$ cat config.mk
export PLATFORM = ihp-sg13g2
export DESIGN_NAME = pit_ctrl_unit_flat
export DESIGN_NICKNAME = d
export VERILOG_FILES = /design/src/rtl/pit_ctrl_unit_pkg.sv /design/src/rtl/pit_ctrl_unit_if.sv /design/src/rtl/pit_ctrl_unit_chan_ctrl.sv /design/src/rtl/pit_ctrl_unit.sv /design/src/flat_wrapper.sv
export SDC_FILE = /design/constraint.sdc
export NUM_CORES = 1
export LEC_CHECK = 0
export BUFFER_PORTS_ARGS = -buffer_cell sg13g2_buf_4
export CORE_MARGIN = 24
export CORE_UTILIZATION = 35
export DETAILED_ROUTE_END_ITERATION = 10
export SLEW_MARGIN = 20
export SYNTH_ARGS = -nofsm -noshare
export SYNTH_HDL_FRONTEND = slang
export SYNTH_HIERARCHICAL = 1
export SYNTH_SLANG_ARGS = --single-unit
$ cat constraint.sdc
create_clock -name CLK -period 1.73 [get_ports CLK]
set_input_delay 0.346 -clock CLK [delete_from_list [all_inputs] [get_ports CLK]]
set_output_delay 0.346 -clock CLK [all_outputs]
set_load 0.02 [all_outputs]
$ cat src/rtl/pit_ctrl_unit_pkg.sv
// Shared types for the 8254-style timer control unit:
// control-word layout, command codes, status bit positions.
package pit_pkg;

  typedef enum logic [1:0] {
    RW_LATCH = 2'b00,
    RW_LSB   = 2'b01,
    RW_MSB   = 2'b10,
    RW_WORD  = 2'b11
  } rw_e;

  typedef enum logic [2:0] {
    M_INTR     = 3'd0,
    M_ONESHOT  = 3'd1,
    M_RATE     = 3'd2,
    M_SQUARE   = 3'd3,
    M_SWSTB    = 3'd4,
    M_HWSTB    = 3'd5,
    M_RATE_X   = 3'd6,
    M_SQUARE_X = 3'd7
  } mode_e;

  typedef struct packed {
    rw_e   rw;
    mode_e m;
    logic  bcd;
  } ctrl_t;

  localparam logic [1:0] SC_READBACK = 2'b11;

  localparam ctrl_t CTRL_RST = '{
    rw: RW_WORD, m: M_INTR, bcd: 1'b0
  };

  localparam int ST_OUT  = 7;
  localparam int ST_NULL = 6;

  function automatic logic [7:0] mkStatus(
    input logic  outPin,
    input logic  nullCnt,
    input ctrl_t ctrl
  );
    logic [7:0] s;
    s = {2'b00, ctrl};
    s[ST_OUT]  = outPin;
    s[ST_NULL] = nullCnt;
    return s;
  endfunction

endpackage

$ cat src/rtl/pit_ctrl_unit_if.sv
// Bus-side port bundle of the timer control unit.
// Write strobes, data and counter select in; read-side status out.
interface pit_bus_if #(
  parameter int NUM_BANKS = 1
);
  localparam int BW = (NUM_BANKS > 1) ? $clog2(NUM_BANKS) : 1;

  logic [7:0]    DIN;
  logic [BW-1:0] BANK;
  logic          CTRL_WR;
  logic          CNT_WR;
  logic          CNT_RD;
  logic [1:0]    CNT_SEL;
  logic          RD_STATUS;
  logic          RD_MSB;
  logic [7:0]    STATUS_BYTE;

  modport master (
    output DIN, BANK, CTRL_WR, CNT_WR, CNT_RD, CNT_SEL,
    input  RD_STATUS, RD_MSB, STATUS_BYTE
  );

  modport slave (
    input  DIN, BANK, CTRL_WR, CNT_WR, CNT_RD, CNT_SEL,
    output RD_STATUS, RD_MSB, STATUS_BYTE
  );
endinterface

$ cat src/rtl/pit_ctrl_unit_chan_ctrl.sv
// Per-counter control state: mode word, byte pointers, latch/status
// pending, captured status and null-count. Inputs are decoded commands.
module pit_chan_ctrl
  import pit_pkg::*;
(
  input  logic       clk,
  input  logic       rst,
  input  logic       prog,
  input  ctrl_t      newCtrl,
  input  logic       latchCmd,
  input  logic       statCmd,
  input  logic       wr,
  input  logic       rd,
  input  logic       outPin,
  input  logic       loaded,
  output ctrl_t      ctrl,
  output logic       chgPulse,
  output logic       latchPulse,
  output logic       latched,
  output logic       wrMsb,
  output logic       rdMsb,
  output logic       statPend,
  output logic [7:0] statusQ
);

  logic nullQ;
  logic isWord;
  logic newMsb;

  assign isWord = (ctrl.rw == RW_WORD);
  assign newMsb = (newCtrl.rw == RW_MSB);

  // Statement order matters: the bus read is applied first,
  // a same-cycle program write then overrides it.
  always_ff @(posedge clk or posedge rst) begin
    if (rst) begin
      ctrl       <= CTRL_RST;
      chgPulse   <= 1'b0;
      latchPulse <= 1'b0;
      latched    <= 1'b0;
      wrMsb      <= 1'b0;
      rdMsb      <= 1'b0;
      statPend   <= 1'b0;
      statusQ    <= 8'h00;
      nullQ      <= 1'b1;
    end else begin
      chgPulse   <= prog;
      latchPulse <= latchCmd && !latched;
      if (loaded)
        nullQ <= 1'b0;
      if (wr && isWord)
        wrMsb <= !wrMsb;
      if (rd) begin
        if (statPend) begin
          statPend <= 1'b0;
        end else begin
          if (isWord)
            rdMsb <= !rdMsb;
          if (!isWord || rdMsb)
            latched <= 1'b0;
        end
      end
      if (latchCmd && !latched)
        latched <= 1'b1;
      if (statCmd && !statPend) begin
        statusQ  <= mkStatus(outPin, nullQ, ctrl);
        statPend <= 1'b1;
      end
      if (prog) begin
        ctrl     <= newCtrl;
        nullQ    <= 1'b1;
        wrMsb    <= newMsb;
        rdMsb    <= newMsb;
        latched  <= 1'b0;
        statPend <= 1'b0;
      end
    end
  end

endmodule

$ cat src/rtl/pit_ctrl_unit.sv
// Control-word unit for a multi-bank 8254-style timer: decodes
// bus writes into per-counter commands, muxes the selected read state.
module pit_ctrl_unit
  import pit_pkg::*;
#(
  parameter int NUM_BANKS   = 1,
  parameter bit READBACK_EN = 1'b1
) (
  input  logic                   CLK,
  input  logic                   RST,
  pit_bus_if.slave               bus,
  input  logic [3*NUM_BANKS-1:0] OUT_PIN,
  input  logic [3*NUM_BANKS-1:0] CNT_LOADED,
  output logic [18*NUM_BANKS-1:0] CTRL_WORD,
  output logic [3*NUM_BANKS-1:0] CHG_CTRL,
  output logic [3*NUM_BANKS-1:0] CNT_LATCH,
  output logic [3*NUM_BANKS-1:0] CNT_LATCHED,
  output logic [3*NUM_BANKS-1:0] WR_MSB
);

  localparam int N  = 3 * NUM_BANKS;
  localparam int BW = (NUM_BANKS > 1) ? $clog2(NUM_BANKS) : 1;
  localparam logic [BW:0] NB = (BW+1)'(NUM_BANKS);

  logic       bankOk;
  logic [1:0] sc;
  logic       isRb;
  logic       rbOk;
  logic       isLatch;
  ctrl_t      newCtrl;
  logic       rsvdUnused;

  logic [N-1:0] prog, latchCmd, statCmd;
  logic [N-1:0] wr, rd, hit;
  logic [N-1:0] rdMsbV, statPendV;
  ctrl_t        ctrlV   [N];
  logic [7:0]   statusV [N];

  assign bankOk     = ({1'b0, bus.BANK} < NB);
  assign sc         = bus.DIN[7:6];
  assign isRb       = (sc == SC_READBACK);
  assign rbOk       = isRb && READBACK_EN;
  assign isLatch    = (bus.DIN[5:4] == RW_LATCH);
  assign newCtrl    = ctrl_t'(bus.DIN[5:0]);
  assign rsvdUnused = bus.DIN[0];

  for (genvar j = 0; j < N; j++) begin : g_chan
    localparam int B = j / 3;
    localparam int I = j % 3;
    logic bankHit, ctrlHit, scHit, rbSel;

    assign bankHit = bankOk && (bus.BANK == BW'(B));
    assign ctrlHit = bus.CTRL_WR && bankHit;
    assign scHit   = !isRb && (sc == 2'(I));
    assign rbSel   = rbOk && bus.DIN[I+1];
    assign hit[j]  = bankHit && (bus.CNT_SEL == 2'(I));

    assign prog[j]     = ctrlHit && scHit && !isLatch;
    assign latchCmd[j] = ctrlHit &&
      ((scHit && isLatch) || (rbSel && !bus.DIN[5]));
    assign statCmd[j]  = ctrlHit && rbSel && !bus.DIN[4];
    // A control write takes the cycle; a coincident count byte is lost.
    assign wr[j] = bus.CNT_WR && !bus.CTRL_WR && hit[j];
    assign rd[j] = bus.CNT_RD && hit[j];

    pit_chan_ctrl u_chan (
      .clk        (CLK),
      .rst        (RST),
      .prog       (prog[j]),
      .newCtrl    (newCtrl),
      .latchCmd   (latchCmd[j]),
      .statCmd    (statCmd[j]),
      .wr         (wr[j]),
      .rd         (rd[j]),
      .outPin     (OUT_PIN[j]),
      .loaded     (CNT_LOADED[j]),
      .ctrl       (ctrlV[j]),
      .chgPulse   (CHG_CTRL[j]),
      .latchPulse (CNT_LATCH[j]),
      .latched    (CNT_LATCHED[j]),
      .wrMsb      (WR_MSB[j]),
      .rdMsb      (rdMsbV[j]),
      .statPend   (statPendV[j]),
      .statusQ    (statusV[j])
    );

    assign CTRL_WORD[6*j +: 6] = ctrlV[j];
  end

  always_comb begin
    bus.RD_STATUS   = 1'b0;
    bus.RD_MSB      = 1'b0;
    bus.STATUS_BYTE = 8'h00;
    for (int j = 0; j < N; j++) begin
      if (hit[j]) begin
        bus.RD_STATUS   = statPendV[j];
        bus.RD_MSB      = rdMsbV[j];
        bus.STATUS_BYTE = statusV[j];
      end
    end
  end

endmodule
$ cat src/flat_wrapper.sv
// flat-port wrapper written by rule: the top's interface ports become plain ports
module pit_ctrl_unit_flat import pit_pkg::*;
#(
  parameter int NUM_BANKS   = 1,
  parameter bit READBACK_EN = 1'b1
)
  (CLK, RST, OUT_PIN, CNT_LOADED, CTRL_WORD, CHG_CTRL, CNT_LATCH, CNT_LATCHED, WR_MSB, bus_DIN, bus_BANK, bus_CTRL_WR, bus_CNT_WR, bus_CNT_RD, bus_CNT_SEL, bus_RD_STATUS, bus_RD_MSB, bus_STATUS_BYTE);
  pit_bus_if #(.NUM_BANKS(NUM_BANKS)) bus_i ();
  input  logic CLK;
  input  logic RST;
  input  logic [3*NUM_BANKS-1:0] OUT_PIN;
  input  logic [3*NUM_BANKS-1:0] CNT_LOADED;
  output logic [18*NUM_BANKS-1:0] CTRL_WORD;
  output logic [3*NUM_BANKS-1:0] CHG_CTRL;
  output logic [3*NUM_BANKS-1:0] CNT_LATCH;
  output logic [3*NUM_BANKS-1:0] CNT_LATCHED;
  output logic [3*NUM_BANKS-1:0] WR_MSB;
  input wire logic [$bits(bus_i.DIN)-1:0] bus_DIN;
  input wire logic [$bits(bus_i.BANK)-1:0] bus_BANK;
  input wire logic [$bits(bus_i.CTRL_WR)-1:0] bus_CTRL_WR;
  input wire logic [$bits(bus_i.CNT_WR)-1:0] bus_CNT_WR;
  input wire logic [$bits(bus_i.CNT_RD)-1:0] bus_CNT_RD;
  input wire logic [$bits(bus_i.CNT_SEL)-1:0] bus_CNT_SEL;
  output wire logic [$bits(bus_i.RD_STATUS)-1:0] bus_RD_STATUS;
  output wire logic [$bits(bus_i.RD_MSB)-1:0] bus_RD_MSB;
  output wire logic [$bits(bus_i.STATUS_BYTE)-1:0] bus_STATUS_BYTE;
  assign bus_i.DIN = bus_DIN;
  assign bus_i.BANK = bus_BANK;
  assign bus_i.CTRL_WR = bus_CTRL_WR;
  assign bus_i.CNT_WR = bus_CNT_WR;
  assign bus_i.CNT_RD = bus_CNT_RD;
  assign bus_i.CNT_SEL = bus_CNT_SEL;
  assign bus_RD_STATUS = bus_i.RD_STATUS;
  assign bus_RD_MSB = bus_i.RD_MSB;
  assign bus_STATUS_BYTE = bus_i.STATUS_BYTE;
  pit_ctrl_unit #(.NUM_BANKS(NUM_BANKS), .READBACK_EN(READBACK_EN)) u_core (.CLK(CLK), .RST(RST), .bus(bus_i), .OUT_PIN(OUT_PIN), .CNT_LOADED(CNT_LOADED), .CTRL_WORD(CTRL_WORD), .CHG_CTRL(CHG_CTRL), .CNT_LATCH(CNT_LATCH), .CNT_LATCHED(CNT_LATCHED), .WR_MSB(WR_MSB));
endmodule
==> results of run 1 <==
## path summary, 6_finish.rpt
kind,slack [ns],endpoint,cells after the start
worst max-delay path,0.27,bus_STATUS_BYTE[6],6
worst min-delay path,0.18,u_core/g_chan[1].u_chan/ctrl[5],2
worst max register to register,0.84,u_core/g_chan[2].u_chan/statusQ[2],3
worst min register to register,0.27,u_core/g_chan[2].u_chan/statusQ[6],1
max in group asynchronous,1.04,u_core/g_chan[1].u_chan/statusQ[7],3
min in group asynchronous,0.39,u_core/g_chan[0].u_chan/nullQ,2
## routing by layer
metal	track usage, %	part of all wire [%]
Metal2	12.2	52
Metal4	0	1.1
Metal3	8.67	47
Metal5	0	0
## layout make-up
class,count,area share (%)
timing repair buffer,85,16.0
multi-input combinational,185,30.8
sequential,63,45.7
clock inverter,1,0.0806
clock buffer,17,5.80
inverter,19,1.53
## power by group
| part | internal, mW | switching [mW] |
|---|---|---|
| Combinational | 0.361 | 0.297 |
| Clock | 0.697 | 0.395 |
| Sequential | 2.33 | 0.148 |
## worst max-delay path, delay by kind of cell
kind / cells / cell delay (ns)
buffers and inverters: 3 / 0.44
AND/OR/NAND/NOR: 1 / 0.06
multiplexers: 1 / 0.17
AO/OA/AOI/OAI: 1 / 0.10
## per-stage QoR
| stage | util (%) | instance area (sq um) | setup slack [ns] | cells | total power, mW |
|---|---|---|---|---|---|
| floorplan | - | 5490 | 0.524 | 279 | 2.83 |
| global placement | 42.1 | 6360 | 0.259 | 352 | 3.16 |
| detailed placement | 42.1 | 6360 | 0.201 | 352 | 3.17 |
| CTS | 44.7 | 6750 | 0.245 | 370 | 4.27 |
| global route | 44.7 | 6750 | 0.188 | 370 | 4.42 |
| finish | 44.7 | 6750 | 0.270 | 370 | 4.23 |
## cells in the final DEF (no fill, tap or decap)
cell type,n
nand3_1,10
and4_1,6
nor3_1,15
dfrbpq_1,63
nor4_2,1
or2_1,7
nand2b_2,4
buf_4,63
nand2b_1,15
nor2b_1,9
inv_1,20
buf_8,17
mux2_1,34
a22oi_1,1
mux2_2,6
nand2_1,10
o21ai_1,12
and2_1,4
nor2_1,16
a21oi_1,30
nor4_1,5
buf_1,22
## kinds of logic after synthesis
group,Yosys count,synth area share (%)
compound gates,43,7.14
flops,63,56.2
buf+inv,31,5.82
mux,40,13.4
simple gates,102,17.4
==> metrics.md, run 1 <==
| Metric | Value |
|---|---|
| Most frequent cell after synthesis | dfrbpq_1 |
| Clock Latency Late Sink | 0.33 ns |
| Clk buf depth | 2 |
| GRT Total Usage | 5.14% |
| Pwr per Cell Area | 627 mW/mm^2 |
| RSZ-0062 raised after global routing | false |
| Critical path peak fanout | 8 |
| Max-slew violation count | 0 |
| Reg with most FFs | u_core/g_chan.u_chan/statusQ |
| Max rail drop VDD | 8.71 mV |
| Gpl congestion | 0.539 |
| CTS H-tree lvls | 4 |
| CTS resizes | 0 |
| Synth Instances | 279 |
| Multi-input gate area | 0.00208 sq mm |
| Tap cells | 0 |
| WL/cell | 30.0 um |
| Syn Std Cell Area | 0.00549 sq mm |
| Number of buffers created by CTS | 17 |
| Port-buffer cells | 61 |
| Top post-synthesis cells by count | 63 x dfrbpq_1, 34 x mux2_1, 30 x a21oi_1 |
| Yosys cell types | 23 |
| Diode count | 0 |
| Remaining DRCs | 0 |
| Metal2 wire length | 5790 um |
| # clock sinks | 63 |
| Setup crit start | bus_CNT_SEL[1] |
| Final Setup Violations | 0 |
| Main synth FF type | dfrbpq_1 |
| Vias | 2265 |
| Top cell type's share of synthesized area | 56.2% |
| Drt total wl | 11100 um |
| Metal3 WL | 5170 um |
| Die width | 173 um |
| Slew @ Worst Pin | 0.325 ns |
| Total iterations of the first detailed-routing run | 4 |
| Reg area | 0.00309 sq mm |
| Hold WC Path Type | input pin to flip-flop |
| Post-synthesis sequential area ratio | 56.2% |
| Worst endpoint required time | 1.38 ns |
| Initial drt markers | 141 |
| Fin nets | 393 |
| Setup Fix Bufs, Post-CTS | 0 |
| Die Ht | 173 um |
| Worst setup path category | input pin to output pin |
| Post-layout minimum cycle time | 1.46 ns |
| Slew HR | 87.0% |
| Hpwl dp | 8910 um |
| Clock-pin slew on the worst setup and hold paths | 0.03 ns |
| CTS tree | built |
| Final period util | 84.4% |
| DRT antenna net count | 0 |
| Yosys top cell by area | dfrbpq_1 |
| Final Skew | 0.00455 ns |
| Max reg flops | 24 |
| Vias in the first global route | 2426 |
| Vias per std cell | 6.12 |
| Avg Synthesized Cell Area | 19.7 sq um |
| Top flop regs | u_core/g_chan.u_chan/statusQ x24, u_core/g_chan.u_chan/ctrl x18 |
| Synth area leaders | dfrbpq_1 56%, mux2_1 11%, a21oi_1 5.0% |
| Pin count of the biggest net entering global routing | 17 |
| Area delta synth->final | 23.0% |
| Layout cell share with drive strength beyond 1 | 24.6% |
| Crit path DAT | 1.11 ns |
| Most used cell, CP | buf_4 |
| Number of max-fanout violations in the final report | 1 |
| Flop and latch count out of synthesis | 63 |
| CP max stage cell | buf_1 |
| Static Leak | 565 nW |
| Row Count | 32 |
| Post-CTS Hold Buffers | 0 |
| Max-Cap Viols | 0 |
| CTS root buf | buf_4 |
| Metal4 routed wirelength | 123 um |
| Failing checks | max-fanout violations |
| Core area | 0.0151 sq mm |
| Die footprint | 0.0300 sq mm |
| Startpoint types | input pin |
| Final setup TNS | 0 ns |
| WHS | 0.185 ns |
| # fillers | 901 |
| Yosys warns | 7 |
| Total global routing overflow | 0 |
| Boundary Pins | 62 |
| Worst hold start | bus_DIN[5] |
| Slowest stage delay, CP | 0.22 ns |
| Maximum clock frequency | 685 MHz |
| First-pass GRT wire length | 17000 um |
| CP Cell Sequence | buf_4 -> buf_1 -> mux2_1 -> nand2b_1 -> a21oi_1 -> buf_4 |
| Synth Net Count | 301 |
| Initial core utilization | 36.4% |
| Crit end category | output pin |
| Final hold violations | 0 |
| Status | complete, but fails checks |
| Reg-to-reg startpoint | u_core/g_chan[2].u_chan/statPend |
| Initial antenna violation count | 0 |
Note: power is estimated with default switching activity, not from simulation.
==> inputs of run 2 (changes only) <==
clock period = 1.5 ns   (was 1.73 ns; I/O delays follow)
==> run 2 against run 1 <==
Net effect: the run still ends with max-fanout violations unresolved; highest routed layer unchanged; core utilization about the same; count of clock-buffer cells in the layout unchanged; non-clock buffer count unchanged; critical path type unchanged.
==> metrics.md, run 2 (synthesis results as in run 1) <==
| Metric | Value |
|---|---|
| # clock sinks | 63 |
| GRT Total Usage | 5.13% |
| Final hold violations | 0 |
| Max-Cap Viols | 0 |
| Top flop regs | u_core/g_chan.u_chan/statusQ x24, u_core/g_chan.u_chan/ctrl x18 |
| Fin area | 0.00676 sq mm |
| CTS H-tree lvls | 4 |
| Vias | 2248 |
| Fin nets | 393 |
| Comb power frac | 15.4% |
| Final setup TNS | 0 ns |
| Initial drt markers | 112 |
| Worst endpoint required time | 1.20 ns |
| Sw frac | 19.9% |
| Final period util | 92.8% |
| Die width | 173 um |
| CTS root buf | buf_4 |
| CTS resizes | 0 |
| Vias in the first global route | 2470 |
| Placed insts | 352 |
| Worst setup path category | input pin to output pin |
| Most frequent cells in the layout | 65 x buf_4, 63 x dfrbpq_1, 34 x mux2_1 |
| CTS tree | built |
| Clk buf depth | 2 |
| Slew @ Worst Pin | 0.317 ns |
| Row Count | 32 |
| Static Leak | 565 nW |
| Die Ht | 173 um |
| Leading cell type in the layout, fill and taps excluded | buf_4 |
| Number of buffers created by CTS | 17 |
| Placed cell area | 0.00636 sq mm |
| Area delta synth->final | 23.1% |
| Vias per std cell | 6.08 |
| Max reg flops | 24 |
| Pin count of the biggest net entering global routing | 17 |
| Final Setup Violations | 0 |
| Crit end category | output pin |
| Diode count | 0 |
| Post-layout minimum cycle time | 1.39 ns |
| Port-buffer cells | 61 |
| First-pass GRT wire length | 17100 um |
| Sw power | 0.971 mW |
| Clock Latency Late Sink | 0.33 ns |
| RSZ-0062 raised after global routing | false |
| Pwr per Cell Area | 723 mW/mm^2 |
| Remaining DRCs | 0 |
| Post-CTS Hold Buffers | 0 |
| Failing checks | max-fanout violations |
| # fillers | 903 |
| Tap cells | 0 |
| Cell-internal power | 3.91 mW |
| Crit path DAT | 1.09 ns |
| Gpl congestion | 0.533 |
| Die footprint | 0.0300 sq mm |
| Hold WC Path Type | input pin to flip-flop |
| Boundary Pins | 62 |
| Drt total wl | 11100 um |
| Reg with most FFs | u_core/g_chan.u_chan/statusQ |
| Max-slew violation count | 0 |
| Hpwl dp | 8870 um |
| Clock Power Share | 25.9% |
| Number of max-fanout violations in the final report | 1 |
| Final cell count without fillers | 370 |
| Final Skew | 0.00327 ns |
| DRT antenna net count | 0 |
| Maximum clock frequency | 718 MHz |
| Status | complete, but fails checks |
| Reg power frac | 58.7% |
| Layout cell share with drive strength beyond 1 | 25.7% |
| Setup Fix Bufs, Post-CTS | 0 |
| Initial core utilization | 36.4% |
| Clock-pin slew on the worst setup and hold paths | 0.03 ns |
| Total global routing overflow | 0 |
| Total iterations of the first detailed-routing run | 4 |
| Core area | 0.0151 sq mm |
| Max rail drop VDD | 7.23 mV |
| Startpoint types | input pin |
| Initial antenna violation count | 0 |
| Critical path peak fanout | 8 |
| WL/cell | 29.9 um |
| Slew HR | 87.3% |
[run 2: critical path: stages]
cell,delay (ns)
buf_4,0.09
buf_1,0.23
mux2_1,0.17
nand2b_1,0.07
a21oi_1,0.10
buf_4,0.13
[run 2: path summary, 6_finish.rpt]
| kind | cells past startpoint | start | endpoint | slack (ns) |
|---|---|---|---|---|
| min in group asynchronous | 2 | RST | u_core/g_chan[2].u_chan/statPend | 0.32 |
| max | 6 | bus_CNT_SEL[1] | bus_STATUS_BYTE[4] | 0.11 |
| max in group asynchronous | 3 | RST | u_core/g_chan[1].u_chan/ctrl[0] | 0.84 |
| max reg2reg | 4 | u_core/g_chan[0].u_chan/statPend | u_core/g_chan[0].u_chan/statusQ[4] | 0.70 |
| min reg2reg | 1 | u_core/g_chan[2].u_chan/nullQ | u_core/g_chan[2].u_chan/statusQ[6] | 0.28 |
| min | 2 | bus_DIN[5] | u_core/g_chan[1].u_chan/ctrl[5] | 0.14 |
[run 2: power groups by stage]
stage               clock network (mW)  registers, mW  logic (mW)
global placement                     0           2.89       0.759
CTS                               1.28           2.88       0.768
detailed placement                   0           2.90       0.764
global route                      1.36           2.91       0.824
floorplan                            0           2.89       0.371
finish                            1.26           2.87       0.751
[run 2: layout make-up]
type | instances | area [sq um] | share of cell area (%)
clock buffer | 17 | 392 | 5.80
clock inverter | 1 | 5.44 | 0.0806
inverter | 19 | 103 | 1.53
multi-input combinational | 185 | 2080 | 30.8
sequential | 63 | 3090 | 45.7
timing repair buffer | 85 | 1090 | 16.1
[run 2: through the flow]
step	setup WS [ns]	total power [mW]	hold slack, ns	util (%)
global placement	0.100	3.65	0.263	42.1
floorplan	0.340	3.26	0.258	-
finish	0.108	4.88	0.141	44.8
CTS	0.0900	4.93	0.132	44.8
detailed placement	0.0940	3.66	0.269	42.1
global route	0.0421	5.09	0.123	44.8
[run 2: metal layers]
layer | track usage (%) | up-vias | wire length, um
Metal1 | - | 1197 | -
Metal2 | 12.0 | 1025 | 5690
Metal3 | 8.82 | 26 | 5240
Metal4 | 0 | 0 | 143
Metal5 | 0 | - | 0
==> inputs of run 3 (changes only) <==
CORE_ASPECT_RATIO = 0.8   (was default)
==> run 3 against run 2 <==
Net effect: the flow still finishes with violations (max-fanout violations); count of clock-buffer cells in the layout unchanged; die area increased by 0.25%; combinational power increased by 1%; wire length increased by 3.4%; maximum frequency increased by 0.98%; register-to-register slack improved by 0.02 ns; total power increased by 19%; sequential cell count unchanged; worst hold slack improved by 0.037 ns; first-iteration DRC count decreased by 18%; clock skew increased by 0.0086 ns; critical endpoint is now bus_STATUS_BYTE[7].
==> metrics.md, run 3 (synthesis results as in run 1) <==
| Metric | Value |
|---|---|
| Setup crit start | bus_CNT_SEL[1] |
| Status | complete, but fails checks |
| Tap cells | 0 |
| Vias | 2281 |
| Metal4 routed wirelength | 129 um |
| First-pass GRT wire length | 17700 um |
| CP bufs+invs | 4 |
| Final hold violations | 0 |
| Gpl congestion | 0.555 |
| Fin nets | 396 |
| Crit end category | output pin |
| Fin area | 0.00715 sq mm |
| Number of buffers created by CTS | 17 |
| Final WS setup | 0.121 ns |
| Post-layout util | 48.3% |
| Initial antenna violation count | 0 |
| Crit. path cell count | 6 |
| Reg2reg end | u_core/g_chan[2].u_chan/statusQ[3] |
| Total global routing overflow | 0 |
| Vias per std cell | 6.12 |
| Static Leak | 537 nW |
| Maximum clock frequency | 725 MHz |
| Metal2 wire length | 5370 um |
| Vias in the first global route | 2480 |
| Worst endpoint required time | 1.20 ns |
| Clock Latency Late Sink | 0.30 ns |
| Final Skew | 0.0119 ns |
| Clock-pin slew on the worst setup and hold paths | 0.03 ns |
| Metal3 WL | 5960 um |
| Max-Cap Viols | 0 |
| Critical path peak fanout | 8 |
| Core area | 0.0148 sq mm |
| CP max stage cell | buf_1 |
| RSZ-0062 raised after global routing | false |
| Reg-to-reg startpoint | u_core/g_chan[2].u_chan/statPend |
| Clk buf depth | 2 |
| Total iterations of the first detailed-routing run | 4 |
| Post-CTS Hold Buffers | 0 |
| Post-layout minimum cycle time | 1.38 ns |
| Final Setup Violations | 0 |
| CTS tree | built |
| Drt total wl | 11500 um |
| Most used cell, CP | buf_4 |
| Die Ht | 160 um |
| GRT Total Usage | 5.39% |
| Dpl ws | 0.0906 ns |
| Max rail drop VDD | 7.47 mV |
| Reg with most FFs | u_core/g_chan.u_chan/statusQ |
| CTS root buf | buf_8 |
| Pwr per Cell Area | 816 mW/mm^2 |
| Final period util | 91.9% |
| Pin count of the biggest net entering global routing | 17 |
| Boundary Pins | 62 |
| Hpwl dp | 9110 um |
| Die footprint | 0.0301 sq mm |
| WL/cell | 30.7 um |
| Number of max-fanout violations in the final report | 1 |
| Worst setup path category | input pin to output pin |
| Layout cell share with drive strength beyond 1 | 25.5% |
| Diode count | 0 |
| Slew HR | 87.3% |
| Failing checks | max-fanout violations |
| Most frequent cells in the layout | 63 x buf_4, 63 x dfrbpq_1, 34 x mux2_1 |
| Overall power | 5.83 mW |
| Initial core utilization | 37.1% |
| Row Count | 28 |
| Crit path max-delay family | buffers and inverters |
| CP Cell Sequence | buf_4 -> inv_1 -> buf_1 -> nand3_1 -> a21oi_1 -> buf_4 |
| Area delta synth->final | 30.2% |
| Max reg flops | 24 |
| Max-slew violation count | 0 |
| Port-buffer cells | 61 |
| Hold WC Path Type | input pin to flip-flop |
| Startpoint types | input pin |
| CTS resizes | 0 |
| Placed cell area | 0.00639 sq mm |
| Setup Fix Bufs, Post-CTS | 0 |
| Crit path capture | bus_STATUS_BYTE[7] |
| Slowest stage delay, CP | 0.18 ns |
| Crit path DAT | 1.08 ns |
| Slew @ Worst Pin | 0.317 ns |
| CTS H-tree lvls | 4 |
| Register-to-register setup slack | 0.72 ns |
| Final setup TNS | 0 ns |
| DRT antenna net count | 0 |
| Die width | 188 um |
| Top flop regs | u_core/g_chan.u_chan/statusQ x24, u_core/g_chan.u_chan/ctrl x18 |
| Initial drt markers | 92 |
| # clock sinks | 63 |
| R2r worst-path depth | 3 |
| Remaining DRCs | 0 |
[run 3: cell types whose count changed in the layout (fill, tap and decap cells not counted), sizes merged]
cell,delta
buf,+3
[run 3: final cells by class]
cell class | count | area (sq um)
Sequential cell | 63 | 3090
Fill cell | 837 | 7640
Timing Repair Buffer | 88 | 1120
Inverter | 19 | 103
Clock buffer | 17 | 749
Multi-Input combinational cell | 185 | 2080
Clock inverter | 1 | 5.44
[run 3: how the worst min path moves through the flow]
stage                                        startpoint                                  to  slack, ns  cells past startpoint
final                                     CNT_LOADED[1]       u_core/g_chan[1].u_chan/nullQ       0.18                      3
after global routing                      CNT_LOADED[1]       u_core/g_chan[1].u_chan/nullQ       0.15                      3
after CTS                                 CNT_LOADED[1]       u_core/g_chan[1].u_chan/nullQ       0.16                      3
after detailed placement  u_core/g_chan[0].u_chan/nullQ  u_core/g_chan[0].u_chan/statusQ[6]       0.27                      1
after global placement    u_core/g_chan[2].u_chan/nullQ  u_core/g_chan[2].u_chan/statusQ[6]       0.26                      1
after floorplan           u_core/g_chan[0].u_chan/nullQ  u_core/g_chan[0].u_chan/statusQ[6]       0.26                      1
[run 3: through the flow]
step	cells	hold slack, ns
global route	373	0.146
finish	373	0.178
detailed placement	355	0.266
CTS	373	0.161
global placement	355	0.261
floorplan	279	0.258
[run 3: worst reg2reg max path, delay by kind of cell (launching register included)]
| family | cells | stage delay [ns] |
|---|---|---|
| buffers and inverters | 1 | 0.13 |
| DFF | 1 | 0.21 |
| muxes | 1 | 0.18 |
| and+or+nand+nor | 1 | 0.15 |
[run 3: layer usage]
metal | up-vias | track usage (%) | share of wire, %
Metal2 | 1055 | 11.6 | 47
Metal1 | 1201 | - | -
Metal5 | - | 0 | 0
Metal3 | 25 | 10.0 | 52
Metal4 | 0 | 0 | 1.1
[run 3: power breakdown]
part / internal (mW) / switching [mW]
clock network: 1.59 / 0.612
logic: 0.417 / 0.342
registers: 2.70 / 0.171
